===== src/rtl/bitty_exec_unit.sv =====
// ----------------------------------------------------------------------------
// bitty_exec_unit
//
// Multi-cycle execution unit: one instruction at a time walks
// IDLE -> LOAD -> CALC -> STORE -> DONE -> IDLE.  Operands are read from a
// small register file in LOAD, the ALU result is registered into d_out in
// CALC, written back in STORE and reported by a one-cycle done pulse.
//
// Instruction word (IW = 2*RW+10 bits):
//   rx  = instr[IW-1 -: RW]     destination / operand A register
//   ry  = next RW bits          operand B register (fmt 00)
//   imm = instr[IW-RW-1:5]      zero-extended immediate (fmt 01), overlaps ry
//   sel = instr[4:2]            ALU operation
//   fmt = instr[1:0]            00 reg, 01 imm, 10/11 illegal
//
// Handshake: an instruction is taken on a rising edge where
// instr_valid && instr_ready; instr_ready is high only in IDLE, so nothing
// else is accepted until the current instruction has finished.
//
// Ports:
//   clk, reset     clock (rising edge), asynchronous active-high reset
//   instr          instruction word
//   instr_valid    instruction present
//   instr_ready    unit is idle and can accept
//   stall          freezes the unit while in LOAD or CALC
//   done           one-cycle completion pulse
//   err            one-cycle illegal-format pulse, coincident with done
//   d_out          last ALU result
//   dbg_addr       register-file debug read index
//   dbg_data       combinational R[dbg_addr]
//   retired        saturating count of written-back instructions
//   dbg_state      current FSM state, for observation
// ----------------------------------------------------------------------------
module bitty_exec_unit #(
    parameter int DATA_W = 16,
    parameter int NREGS  = 8,
    localparam int RW    = $clog2(NREGS),
    localparam int IW    = 2*RW + 10
) (
    input  logic              clk,
    input  logic              reset,
    input  logic [IW-1:0]     instr,
    input  logic              instr_valid,
    output logic              instr_ready,
    input  logic              stall,
    output logic              done,
    output logic              err,
    output logic [DATA_W-1:0] d_out,
    input  logic [RW-1:0]     dbg_addr,
    output logic [DATA_W-1:0] dbg_data,
    output logic [15:0]       retired,
    output logic [2:0]        dbg_state
);

    localparam int SHW   = $clog2(DATA_W);
    localparam int IMM_W = IW - RW - 5;

    typedef enum logic [2:0] {
        S_IDLE  = 3'd0,
        S_LOAD  = 3'd1,
        S_CALC  = 3'd2,
        S_STORE = 3'd3,
        S_DONE  = 3'd4
    } state_t;

    state_t              state_q, state_d;
    logic [IW-1:0]       instr_q, instr_d;
    logic [DATA_W-1:0]   a_q, a_d;
    logic [DATA_W-1:0]   b_q, b_d;
    logic [DATA_W-1:0]   d_out_q, d_out_d;
    logic [15:0]         retired_q, retired_d;
    logic [DATA_W-1:0]   regs_q [NREGS];
    logic [DATA_W-1:0]   regs_d [NREGS];

    // Field decode of the latched instruction.
    logic [RW-1:0]       rx;
    logic [RW-1:0]       ry;
    logic [IMM_W-1:0]    imm;
    logic [2:0]          sel;
    logic [1:0]          fmt;
    logic                fmt_illegal;
    logic [DATA_W-1:0]   alu_res;

    assign rx          = instr_q[IW-1 -: RW];
    assign ry          = instr_q[IW-RW-1 -: RW];
    assign imm         = instr_q[IW-RW-1:5];
    assign sel         = instr_q[4:2];
    assign fmt         = instr_q[1:0];
    assign fmt_illegal = fmt[1];

    // ALU on the operands captured in LOAD.
    always_comb begin
        alu_res = '0;
        case (sel)
            3'd0: alu_res = a_q + b_q;
            3'd1: alu_res = a_q - b_q;
            3'd2: alu_res = a_q & b_q;
            3'd3: alu_res = a_q | b_q;
            3'd4: alu_res = a_q ^ b_q;
            3'd5: alu_res = a_q << b_q[SHW-1:0];
            3'd6: alu_res = a_q >> b_q[SHW-1:0];
            default: begin
                if (a_q == b_q)     alu_res = '0;
                else if (a_q > b_q) alu_res = DATA_W'(1);
                else                alu_res = DATA_W'(2);
            end
        endcase
    end

    // Next-state and datapath updates.
    always_comb begin
        state_d   = state_q;
        instr_d   = instr_q;
        a_d       = a_q;
        b_d       = b_q;
        d_out_d   = d_out_q;
        retired_d = retired_q;
        regs_d    = regs_q;

        case (state_q)
            S_IDLE: begin
                if (instr_valid) begin
                    instr_d = instr;
                    state_d = S_LOAD;
                end
            end
            S_LOAD: begin
                if (!stall) begin
                    a_d     = regs_q[rx];
                    b_d     = (fmt == 2'b01) ? DATA_W'(imm) : regs_q[ry];
                    state_d = S_CALC;
                end
            end
            S_CALC: begin
                if (!stall) begin
                    // Illegal formats still pass through CALC but report zero.
                    d_out_d = fmt_illegal ? '0 : alu_res;
                    state_d = S_STORE;
                end
            end
            S_STORE: begin
                if (!fmt_illegal) begin
                    regs_d[rx] = d_out_q;
                    if (retired_q != 16'hFFFF) retired_d = retired_q + 16'd1;
                end
                state_d = S_DONE;
            end
            S_DONE: begin
                state_d = S_IDLE;
            end
            default: begin
                state_d = S_IDLE;
            end
        endcase
    end

    always_ff @(posedge clk or posedge reset) begin
        if (reset) begin
            state_q   <= S_IDLE;
            instr_q   <= '0;
            a_q       <= '0;
            b_q       <= '0;
            d_out_q   <= '0;
            retired_q <= '0;
            for (int i = 0; i < NREGS; i++) regs_q[i] <= '0;
        end else begin
            state_q   <= state_d;
            instr_q   <= instr_d;
            a_q       <= a_d;
            b_q       <= b_d;
            d_out_q   <= d_out_d;
            retired_q <= retired_d;
            for (int i = 0; i < NREGS; i++) regs_q[i] <= regs_d[i];
        end
    end

    assign instr_ready = (state_q == S_IDLE);
    assign done        = (state_q == S_DONE);
    assign err         = (state_q == S_DONE) && fmt_illegal;
    assign d_out       = d_out_q;
    assign dbg_data    = regs_q[dbg_addr];
    assign retired     = retired_q;
    assign dbg_state   = state_q;

endmodule


===== config.mk =====
export PLATFORM = ihp-sg13g2
export DESIGN_NAME = bitty_exec_unit
export DESIGN_NICKNAME = d
export VERILOG_FILES = /design/src/rtl/bitty_exec_unit.sv
export SDC_FILE = /design/constraint.sdc
export NUM_CORES = 1
export LEC_CHECK = 0
export ABC_AREA = 1
export BUFFER_PORTS_ARGS = -buffer_cell sg13g2_buf_2
export CORE_MARGIN = 20
export CORE_UTILIZATION = 50
export CTS_BUF_LIST = sg13g2_buf_4
export DETAILED_ROUTE_END_ITERATION = 6
export PLACE_DENSITY = 0.75
export SLEW_MARGIN = 20
export SYNTH_ARGS = -nofsm -noshare
export SYNTH_HDL_FRONTEND = slang
export SYNTH_SLANG_ARGS = --single-unit

===== constraint.sdc =====
create_clock -name clk -period 4.9 [get_ports clk]
set_clock_uncertainty 0.1 [all_clocks]
set_input_delay 0.98 -clock clk [delete_from_list [all_inputs] [get_ports clk]]
set_output_delay 0.98 -clock clk [all_outputs]
set_load 0.01 [all_outputs]

==> metrics.yaml, run 1 <==
cells_and_area:
  final_nets: 2182
  fill_cells: 2898
  drive_above_1_share_pct: 8.608
  area.growth.synth_to_final_pct: 7.131
  antennaDiodeCount: 0
  seqCellArea_um2: 10340
  mostFrequentLayoutCells: "nand2_1 (364), o21ai_1 (322), inv_1 (232)"
  finalInstanceArea_um2: 27120
  layout_commonest_cell: "nand2_1"
  multi_input_area_um2: 12500
run:
  cap_violations: 0
clock_tree:
  holdBufCountCts: 0
  clkTransAtPathRegs_ns: 0.05
  cts_made_buffers: 45
  cts_tree: "done"
  post_cts_resized: 0
  htree_levels: 3
  clkLatencyLatePin_ns: 0.40
  cts_num_sinks: 211
  clk_path_buf_depth: 3
  cts_root_buf: "buf_4"
  cts_setup_buffers: 0
global_route:
  grt_pass1_wl_mm: 99.81
  metal3_usage_pct: 19.85
  grt.metal2_usage_pct: 28.86
  overflow: 0
  grt_max_degree: 9
  antenna_found_initial: 0
  top_usage_layer: "Metal2"
  grtUsageTotal_pct: 12.10
  grt_pass1_vias: 14462
  use_metal4_pct: 0.6375
sta:
  slew_violations: 0
  fin_tns_setup_ns: 0
  fmax_mhz: 279.0
  min_period_over_period_pct: 73.16
  worst_pin_slew_ns: 0.8504
  hold_viol_final: 0
  layout_min_cycle_time_ns: 3.585
  relSlewSlack_pct: 66.08
  drv_fanout: 0
  setup_viol: 0
  rsz0062_at_grt: "false"
setup_path:
  crit_top_cell: "buf_1"
  start_kind: "primary input"
  worstPathCellList: "buf_2, buf_1, buf_1, buf_1, buf_1, buf_1, nand2_1, o21ai_1, a21oi_1, a22oi_1, buf_2"
  r2r-start: "b_q[2]"
  worstPathArrival_ns: 2.50
  critPathSlowestCell: "buf_1"
  reg2reg_slack_ns: 2.60
  crit_path_max_fanout: 8
  cp-startpoint: "dbg_addr[2]"
  worstSetupEndpointType: "output pin"
  crit_required_ns: 3.82
  slowest_delay_ns: 0.20
  crit_type: "in -> out"
placed_design:
  portBuffers: 76
  placed_area_um2: 26250
  routabilityCongestion: 0.5375
  dp_hpwl_mm: 52.31
yosys:
  netlist_area_um2: 25310
  syn_inst: 1985
  syn_nets: 2008
  ys_seq_elements: 211
  ys_types: 31
  synth_warnings: 1
  yosys-top-cells-area: "dfrbpq_1 (41%), o21ai_1 (12%), nand2_1 (10%), a21oi_1 (7.8%), inv_1 (4.7%)"
  synth.avg_cell_area_um2: 12.75
  synth_top_cell_by_area: "dfrbpq_1"
  synth_top_area_share_pct: 40.84
  ys_seq_area_share_pct: 40.84
detailed_routing:
  ant_nets: 0
  routedWlPerCell_um: 29.96
  viasPerCell: 6.961
  totalWireLength_mm: 65.44
  dr_total_vias: 15202
  drc: 0
  dr.pass1.iters: 5
  drtIter0Drc: 1248
die:
  nWellTaps: 0
  die_area_um2: 70230
  die_w_um: 265.0
  row_count: 58
  start_util_pct: 51.40
  io_pins: 77
  die_y_um: 265.0
  core-area_um2: 49250
status:
  status: "finished, final reports clean"
min_path:
  hp-class: "reg -> reg"
  min_from: "retired[7]"
power_and_ir_drop:
  powerDensity_nw_per_um2: 256.3
  leakage_nw: 1483
  irDropWorstVdd_mv: 7.856
-- layout make-up --
class | instances | share of cell area [%]
inverter | 224 | 4.549
sequential | 211 | 38.11
multi-input combinational | 1396 | 46.11
clock buffer | 49 | 2.623
timing repair buffer | 281 | 8.028
clock inverter | 23 | 0.5754
-- metal layers --
layer / vias up / routed length [µm]
Metal1: 7194 / -
Metal2: 6977 / 29500
Metal3: 984 / 29550
Metal4: 47 / 5986
Metal5: - / 396
-- synthesized netlist by cell type --
| cell type | instances |
|---|---|
| buf_8 | 3 |
| a221oi_1 | 17 |
| xnor2_1 | 16 |
| nand4_1 | 24 |
| buf_1 | 143 |
| o21ai_1 | 322 |
| nor2_2 | 8 |
| buf_16 | 1 |
| dfrbpq_1 | 211 |
| nand2_1 | 364 |
| xor2_1 | 1 |
| nand2_2 | 38 |
| inv_1 | 218 |
| mux2_1 | 17 |
| buf_2 | 3 |
| and3_1 | 4 |
| a22oi_1 | 91 |
| nor4_1 | 10 |
| nor2b_1 | 9 |
| buf_4 | 4 |
| inv_4 | 1 |
| nand2b_2 | 2 |
| nand3b_1 | 3 |
| nand2b_1 | 21 |
| nand3_1 | 79 |
| nor2_1 | 106 |
| nor3_1 | 29 |
| inv_2 | 5 |
| and2_1 | 14 |
| a21o_1 | 2 |
| a21oi_1 | 219 |
-- stage by stage --
| stage | hold slack, ns | setup slack (ns) | util (%) | total power, mW | instances |
|---|---|---|---|---|---|
| global placement | 0.1794 | 1.452 | 53.30 | 5.997 | 2112 |
| floorplan | 0.1679 | 0.03801 | - | 5.212 | 1985 |
| global route | 0.2145 | 1.200 | 55.07 | 7.337 | 2184 |
| detailed placement | 0.1820 | 1.367 | 53.30 | 6.062 | 2112 |
| CTS | 0.1969 | 1.360 | 55.07 | 6.869 | 2184 |
| finish | 0.1979 | 1.315 | 55.07 | 6.952 | 2184 |
-- cells by family after synthesis --
group / count (synthesis) / share of synthesized area, %
XOR/XNOR: 17 / 0.9749
AO/OA/AOI/OAI: 651 / 24.37
multiplexers: 17 / 1.219
AND/OR/NAND/NOR: 711 / 22.83
flip-flops: 211 / 40.84
buffers and inverters: 378 / 9.771
-- report_power, final --
| part | switching, mW | internal (mW) | total [mW] |
|---|---|---|---|
| sequential | 0.360 | 3.01 | 3.37 |
| clock | 0.442 | 0.389 | 0.833 |
| combinational | 1.87 | 0.873 | 2.75 |
| total | 2.67 | 4.28 | 6.95 |
-- final timing paths --
kind	to	cells after the start
max reg2reg	d_out[15]	26
min	retired[7]	1
min reg2reg	retired[7]	1
max	dbg_data[2]	11
min in group asynchronous	a_q[6]	2
max in group asynchronous	regs_q[8]	7
-- state kept, by name (all words and copies together) (netlist names) --
signal     flops
a_q           16
d_out         16
b_q           16
regs_q       128
retired       16
dbg_state      3
instr_q       16
-- worst max-delay path, delay by kind of cell --
family | cells | cell delay (ns)
and+or+nand+nor | 1 | 0.09
AOI/OAI and AO/OA | 3 | 0.30
buffers and inverters | 7 | 1.14
Note: power is estimated with default switching activity, not from simulation.
==> run 2, diff against run 1 <==
--- a/config.mk
+++ b/config.mk
@@ -5,7 +5,7 @@
 export SDC_FILE = /design/constraint.sdc
 export NUM_CORES = 1
 export LEC_CHECK = 0
-export ABC_AREA = 1
+export ABC_AREA = 0
 export BUFFER_PORTS_ARGS = -buffer_cell sg13g2_buf_2
 export CORE_MARGIN = 20
 export CORE_UTILIZATION = 50
==> constraint.sdc (replaced) <==
create_clock -name clk -period 3.1 [get_ports clk]
set_clock_uncertainty 0.1 [all_clocks]
set_input_delay 0.62 -clock clk [delete_from_list [all_inputs] [get_ports clk]]
set_output_delay 0.62 -clock clk [all_outputs]
set_load 0.01 [all_outputs]
==> metrics.yaml, run 2 <==
power_and_ir_drop:
  finalPower_mw: 12.29
  powerDensity_nw_per_um2: 453.5
  irDropWorstVdd_mv: 8.231
  leakage_nw: 1619
setup_path:
  r2r-start: "b_q[0]"
  worstPathArrival_ns: 2.64
  reg2reg_slack_ns: 0.63
  path_depth: 11
  critPathSlowestCell: "nand4_1"
  crit_end: "d_out[1]"
  crit_path_max_fanout: 8
  slowest_delay_ns: 0.30
  critical_path.top_delay_family: "simple AND/OR/NAND/NOR gates"
  cp-startpoint: "b_q[0]"
  crit_buf_inv: 1
  worstSetupEndpointType: "register"
  crit_type: "reg -> reg"
  r2r-end: "d_out[1]"
  start_kind: "register"
  crit_required_ns: 3.27
  worstPathCellList: "buf_1, nand2b_1, a221oi_1, or4_1, nand4_1, a21oi_2, nand4_1, nand3_1, a221oi_1, nor4_2, a21o_1"
  r2r_cells: 11
detailed_routing:
  wl_metal4_mm: 4.021
  totalWireLength_mm: 59.48
  ant_nets: 0
  dr_total_vias: 12304
  dr.pass1.iters: 5
  routedWlPerCell_um: 36.42
  viasPerCell: 7.535
  drtIter0Drc: 1015
  wl_metal2_mm: 28.77
  drc: 0
  route.metal3.wl_mm: 26.60
run:
  cap_violations: 0
global_route:
  overflow: 0
  grt_pass1_wl_mm: 89.85
  grt_max_degree: 9
  grtUsageTotal_pct: 10.57
  grt_pass1_vias: 12249
  antenna_found_initial: 0
yosys:
  synth_top_area_share_pct: 39.66
  ys_types: 38
  yosys-top-cells-area: "dfrbpq_1 (40%), mux2_1 (14%), mux4_1 (9.8%), buf_1 (4.1%), o21ai_1 (4.0%)"
  ys_seq_area_share_pct: 39.66
  syn_nets: 1516
  synth_warnings: 1
  syn_inst: 1493
  synth_top_cell_by_area: "dfrbpq_1"
  synth.avg_cell_area_um2: 17.46
  synth.most_common_cell: "dfrbpq_1"
  synth_common_cells: "dfrbpq_1 (211), mux2_1 (196), buf_1 (146), o21ai_1 (116), nand2_1 (107)"
  ys.flop_type: "dfrbpq_1"
  netlist_area_um2: 26060
  ys_seq_elements: 211
sta:
  drv_fanout: 0
  min_period_over_period_pct: 79.70
  hold_viol_final: 0
  slew_violations: 0
  fin_tns_setup_ns: 0
  worst_pin_slew_ns: 0.6430
  rsz0062_at_grt: "false"
  fmax_mhz: 404.7
  layout_min_cycle_time_ns: 2.471
  setup_viol: 0
  relSlewSlack_pct: 74.35
clock_tree:
  clkTransAtPathRegs_ns: 0.05
  cts_num_sinks: 211
  htree_levels: 3
  cts_setup_buffers: 0
  holdBufCountCts: 0
  cts_root_buf: "buf_4"
  cts_tree: "done"
  cts_made_buffers: 45
  post_cts_resized: 0
  clk_path_buf_depth: 3
  clkLatencyLatePin_ns: 0.39
die:
  io_pins: 77
  start_util_pct: 51.26
  die_w_um: 268.3
  nWellTaps: 0
  die_area_um2: 71990
  core-area_um2: 50850
  row_count: 59
  die_y_um: 268.3
status:
  status: "finished, final reports clean"
cells_and_area:
  regMostFlops: "regs_q"
  fill_cells: 2802
  multi_input_area_um2: 13650
  largest_reg_flops: 128
  final-instance-count-excl-fill: 1633
  antennaDiodeCount: 0
  area.growth.synth_to_final_pct: 3.933
  fin_util_pct: 53.27
  layout_commonest_cell: "dfrbpq_1"
  drive_above_1_share_pct: 9.247
  seqCellArea_um2: 10340
  finalInstanceArea_um2: 27090
  mostFrequentLayoutCells: "dfrbpq_1 (211), mux2_1 (196), buf_1 (177)"
  final_nets: 1631
placed_design:
  dp_hpwl_mm: 46.61
  placed_area_um2: 26240
  routabilityCongestion: 0.5398
  dp.cells: 1561
  portBuffers: 76
min_path:
  hp-class: "reg -> reg"
-- run 2: cell types whose count changed in the layout (fill, tap and decap cells not counted), moves of 37 or more --
cell | previous run | this run
inv_1 | 232 | 49
o21ai_1 | 322 | 116
mux2_1 | 17 | 196
nand2_1 | 364 | 107
a21oi_1 | 219 | 92
nand2_2 | 38 | 1
mux4_1 | 0 | 67
nand3_1 | 79 | 30
-- run 2: logic make-up (layout without fill, tap and decap cells) --
family / after synthesis / after routing / share of synthesized area, %
AOI/OAI and AO/OA: 338 / 338 / 13.16
DFF: 211 / 211 / 39.66
muxes: 263 / 263 / 23.44
and+or+nand+nor: 413 / 413 / 13.66
buffers and inverters: 230 / 370 / 7.958
xor gates and xnor gates: 38 / 38 / 2.117
-- run 2: worst min path at each step --
stage / start / to / slack (ns) / depth (start not counted)
6_report: retired[9] / retired[9] / 0.19 / 1
4_1_cts: retired[9] / retired[9] / 0.20 / 1
3_5_place_dp: retired[9] / retired[9] / 0.19 / 1
5_1_grt: retired[9] / retired[9] / 0.21 / 1
3_3_place_gp: retired[5] / retired[5] / 0.18 / 1
2_1_floorplan: retired[4] / retired[4] / 0.19 / 1
-- run 2: worst reg2reg max path, delay by kind of cell (launching register included) --
kind,cells,stage delay (ns)
flops,1,0.21
compound gates,4,0.67
buf+inv,1,0.18
simple gates,6,1.20
-- run 2: final cells by class --
type / count / share of cell area, %
repair buffers: 258 / 7.455
flip-flops and latches: 211 / 38.16
multi-input cells: 1052 / 50.40
clock buffers: 49 / 2.626
inverters: 40 / 0.8372
clock inverters: 23 / 0.5224
-- run 2: per-layer routing --
layer	part of all wire, %	vias up	track usage [%]
Metal5	0.15	-	0
Metal4	6.8	20	0.6676
Metal3	45	621	16.83
Metal2	48	5816	25.77
Metal1	-	5847	-
-- run 2: through the flow --
step | setup WS [ns] | hold slack, ns
2_1_floorplan | 0.3589 | 0.1912
3_3_place_gp | 0.7308 | 0.1792
3_5_place_dp | 0.6659 | 0.1854
4_1_cts | 0.6719 | 0.2001
5_1_grt | 0.4713 | 0.2087
6_report | 0.6292 | 0.1940
-- run 2: where the power goes --
part	total [mW]	internal, mW	switching (mW)
Sequential	5.68	4.94	0.740
Clock	1.30	0.609	0.686
Combinational	5.31	2.44	2.87
Total	12.3	7.98	4.30
==> run 3, diff against run 2 <==
--- a/config.mk
+++ b/config.mk
@@ -11,7 +11,7 @@
 export CORE_UTILIZATION = 50
 export CTS_BUF_LIST = sg13g2_buf_4
 export DETAILED_ROUTE_END_ITERATION = 6
-export PLACE_DENSITY = 0.75
+export PLACE_DENSITY = 0.72
 export SLEW_MARGIN = 20
 export SYNTH_ARGS = -nofsm -noshare
 export SYNTH_HDL_FRONTEND = slang
==> constraint.sdc (replaced) <==
create_clock -name clk -period 2.5 [get_ports clk]
set_clock_uncertainty 0.1 [all_clocks]
set_input_delay 0.5 -clock clk [delete_from_list [all_inputs] [get_ports clk]]
set_output_delay 0.5 -clock clk [all_outputs]
set_load 0.01 [all_outputs]
==> metrics.yaml, run 3 (synthesis results as in run 2) <==
status:
  status: "finished, final reports clean"
power_and_ir_drop:
  p_comb_share_pct: 43.6
  cell_internal_pwr_mw: 9.928
  pwr-share-seq_pct: 45.9
  irDropWorstVdd_mv: 20.15
  p_sw_share_pct: 35.19
  leakage_nw: 1605
  powerDensity_nw_per_um2: 562.7
  p_switching_mw: 5.392
  pwr-share-clk_pct: 10.5
detailed_routing:
  ant_nets: 0
  drc: 0
  viasPerCell: 7.628
  dr_total_vias: 12571
  drtIter0Drc: 971
  totalWireLength_mm: 60.89
  dr.pass1.iters: 5
  routedWlPerCell_um: 36.95
setup_path:
  start_kind: "register"
  worstSetupEndpointType: "register"
  crit_path_max_fanout: 8
  crit_top_cell: "a221oi_1"
  slowest_delay_ns: 0.27
  crit_required_ns: 2.66
  worstPathCellList: "buf_1, a22oi_1, a221oi_1, o21ai_1, a221oi_1, nor2_1, a221oi_1, nand2_2, xnor2_1, a221oi_1, o21ai_1"
  critPathSlowestCell: "a221oi_1"
  worstPathArrival_ns: 2.37
  crit_type: "reg -> reg"
clock_tree:
  htree_levels: 3
  clkLatencyLatePin_ns: 0.39
  cts_setup_buffers: 0
  cts_made_buffers: 46
  clkTransAtPathRegs_ns: 0.05
  cts_num_sinks: 211
  clk_path_buf_depth: 3
  holdBufCountCts: 0
  cts_root_buf: "buf_4"
  cts_tree: "done"
  post_cts_resized: 0
placed_design:
  portBuffers: 76
  dp_hpwl_mm: 46.96
  routabilityCongestion: 0.5405
  dp.cells: 1576
cells_and_area:
  final_nets: 1648
  mostFrequentLayoutCells: "dfrbpq_1 (211), mux2_1 (196), buf_1 (181)"
  area.growth.synth_to_final_pct: 4.476
  largest_reg_flops: 128
  layout_commonest_cell: "dfrbpq_1"
  final-instance-count-excl-fill: 1648
  drive_above_1_share_pct: 9.769
  regMostFlops: "regs_q"
  antennaDiodeCount: 0
sta:
  worst_pin_slew_ns: 0.6691
  fmax_mhz: 450.8
  drv_fanout: 0
  setup_viol: 0
  min_period_over_period_pct: 88.73
  hold_viol_final: 0
  layout_min_cycle_time_ns: 2.218
  rsz0062_at_grt: "false"
  fin_tns_setup_ns: 0
  slew_violations: 0
  relSlewSlack_pct: 73.31
min_path:
  hp-class: "reg -> reg"
global_route:
  grt_max_degree: 9
  grt_pass1_vias: 12329
  grt_pass1_wl_mm: 91.84
  grtUsageTotal_pct: 10.83
  overflow: 0
  antenna_found_initial: 0
die:
  core-area_um2: 50850
  start_util_pct: 51.26
  die_area_um2: 71990
  nWellTaps: 0
  io_pins: 77
  die_y_um: 268.3
  die_w_um: 268.3
  row_count: 59
run:
  cap_violations: 0
==> run 3: changes by cell type in the layout (fill, tap and decap cells not counted), sizes merged <==
cell,before,now
buf,307,323
inv,63,62
==> run 3: per-layer routing <==
metal | share of wire, % | GRT usage, % | routed length [µm] | vias to the layer above
Metal1 | - | - | - | 5889
Metal2 | 49 | 26.73 | 29680 | 5976
Metal3 | 45 | 17.30 | 27180 | 681
Metal4 | 6.4 | 0.3040 | 3913 | 25
Metal5 | 0.19 | 0 | 118 | -
==> run 3: cell type report <==
type | count | area, µm²
Fill cell | 2809 | 23620
Multi-Input combinational cell | 1052 | 13650
Sequential cell | 211 | 10340
Timing Repair Buffer | 274 | 2163
Clock buffer | 49 | 711.2
Inverter | 40 | 230.4
Clock inverter | 22 | 136.1
==> run 3: worst paths after layout <==
check	from	endpoint	slack, ns	cells after the start
max	b_q[0]	d_out[13]	0.28	11
min	retired[4]	retired[4]	0.20	1
max reg2reg	b_q[0]	d_out[13]	0.28	11
min reg2reg	retired[4]	retired[4]	0.20	1
max in group asynchronous	reset	regs_q[12]	1.30	5
min in group asynchronous	reset	regs_q[119]	0.39	3
==> run 3: critical path, delay by kind of cell (launching register included) <==
kind	cells	cell delay, ns
xor gates and xnor gates	1	0.12
DFF	1	0.19
buffers and inverters	1	0.14
AOI/OAI and AO/OA	7	1.30
and+or+nand+nor	2	0.24
==> run 3: power by group through the flow <==
stage	sequential [mW]	combinational, mW	clock [mW]
final	7.04	6.68	1.61
after floorplan	6.58	5.40	0
after global routing	7.14	7.20	1.75
after global placement	7.04	6.43	0
after detailed placement	7.08	6.51	0
after CTS	7.02	6.55	1.60
==> run 3: stage by stage <==
| stage | area [µm²] | power, mW | hold slack, ns | util, % | worst slack, ns |
|---|---|---|---|---|---|
| floorplan | 26070 | 11.97 | 0.1912 | - | 0.4651 |
| CTS | 27220 | 15.17 | 0.1981 | 53.52 | 0.1770 |
| global placement | 26370 | 13.46 | 0.1788 | 51.86 | 0.2809 |
| finish | 27230 | 15.32 | 0.1953 | 53.55 | 0.2818 |
| global route | 27230 | 16.09 | 0.1687 | 53.55 | 0.1217 |
| detailed placement | 26370 | 13.59 | 0.1856 | 51.86 | 0.2000 |
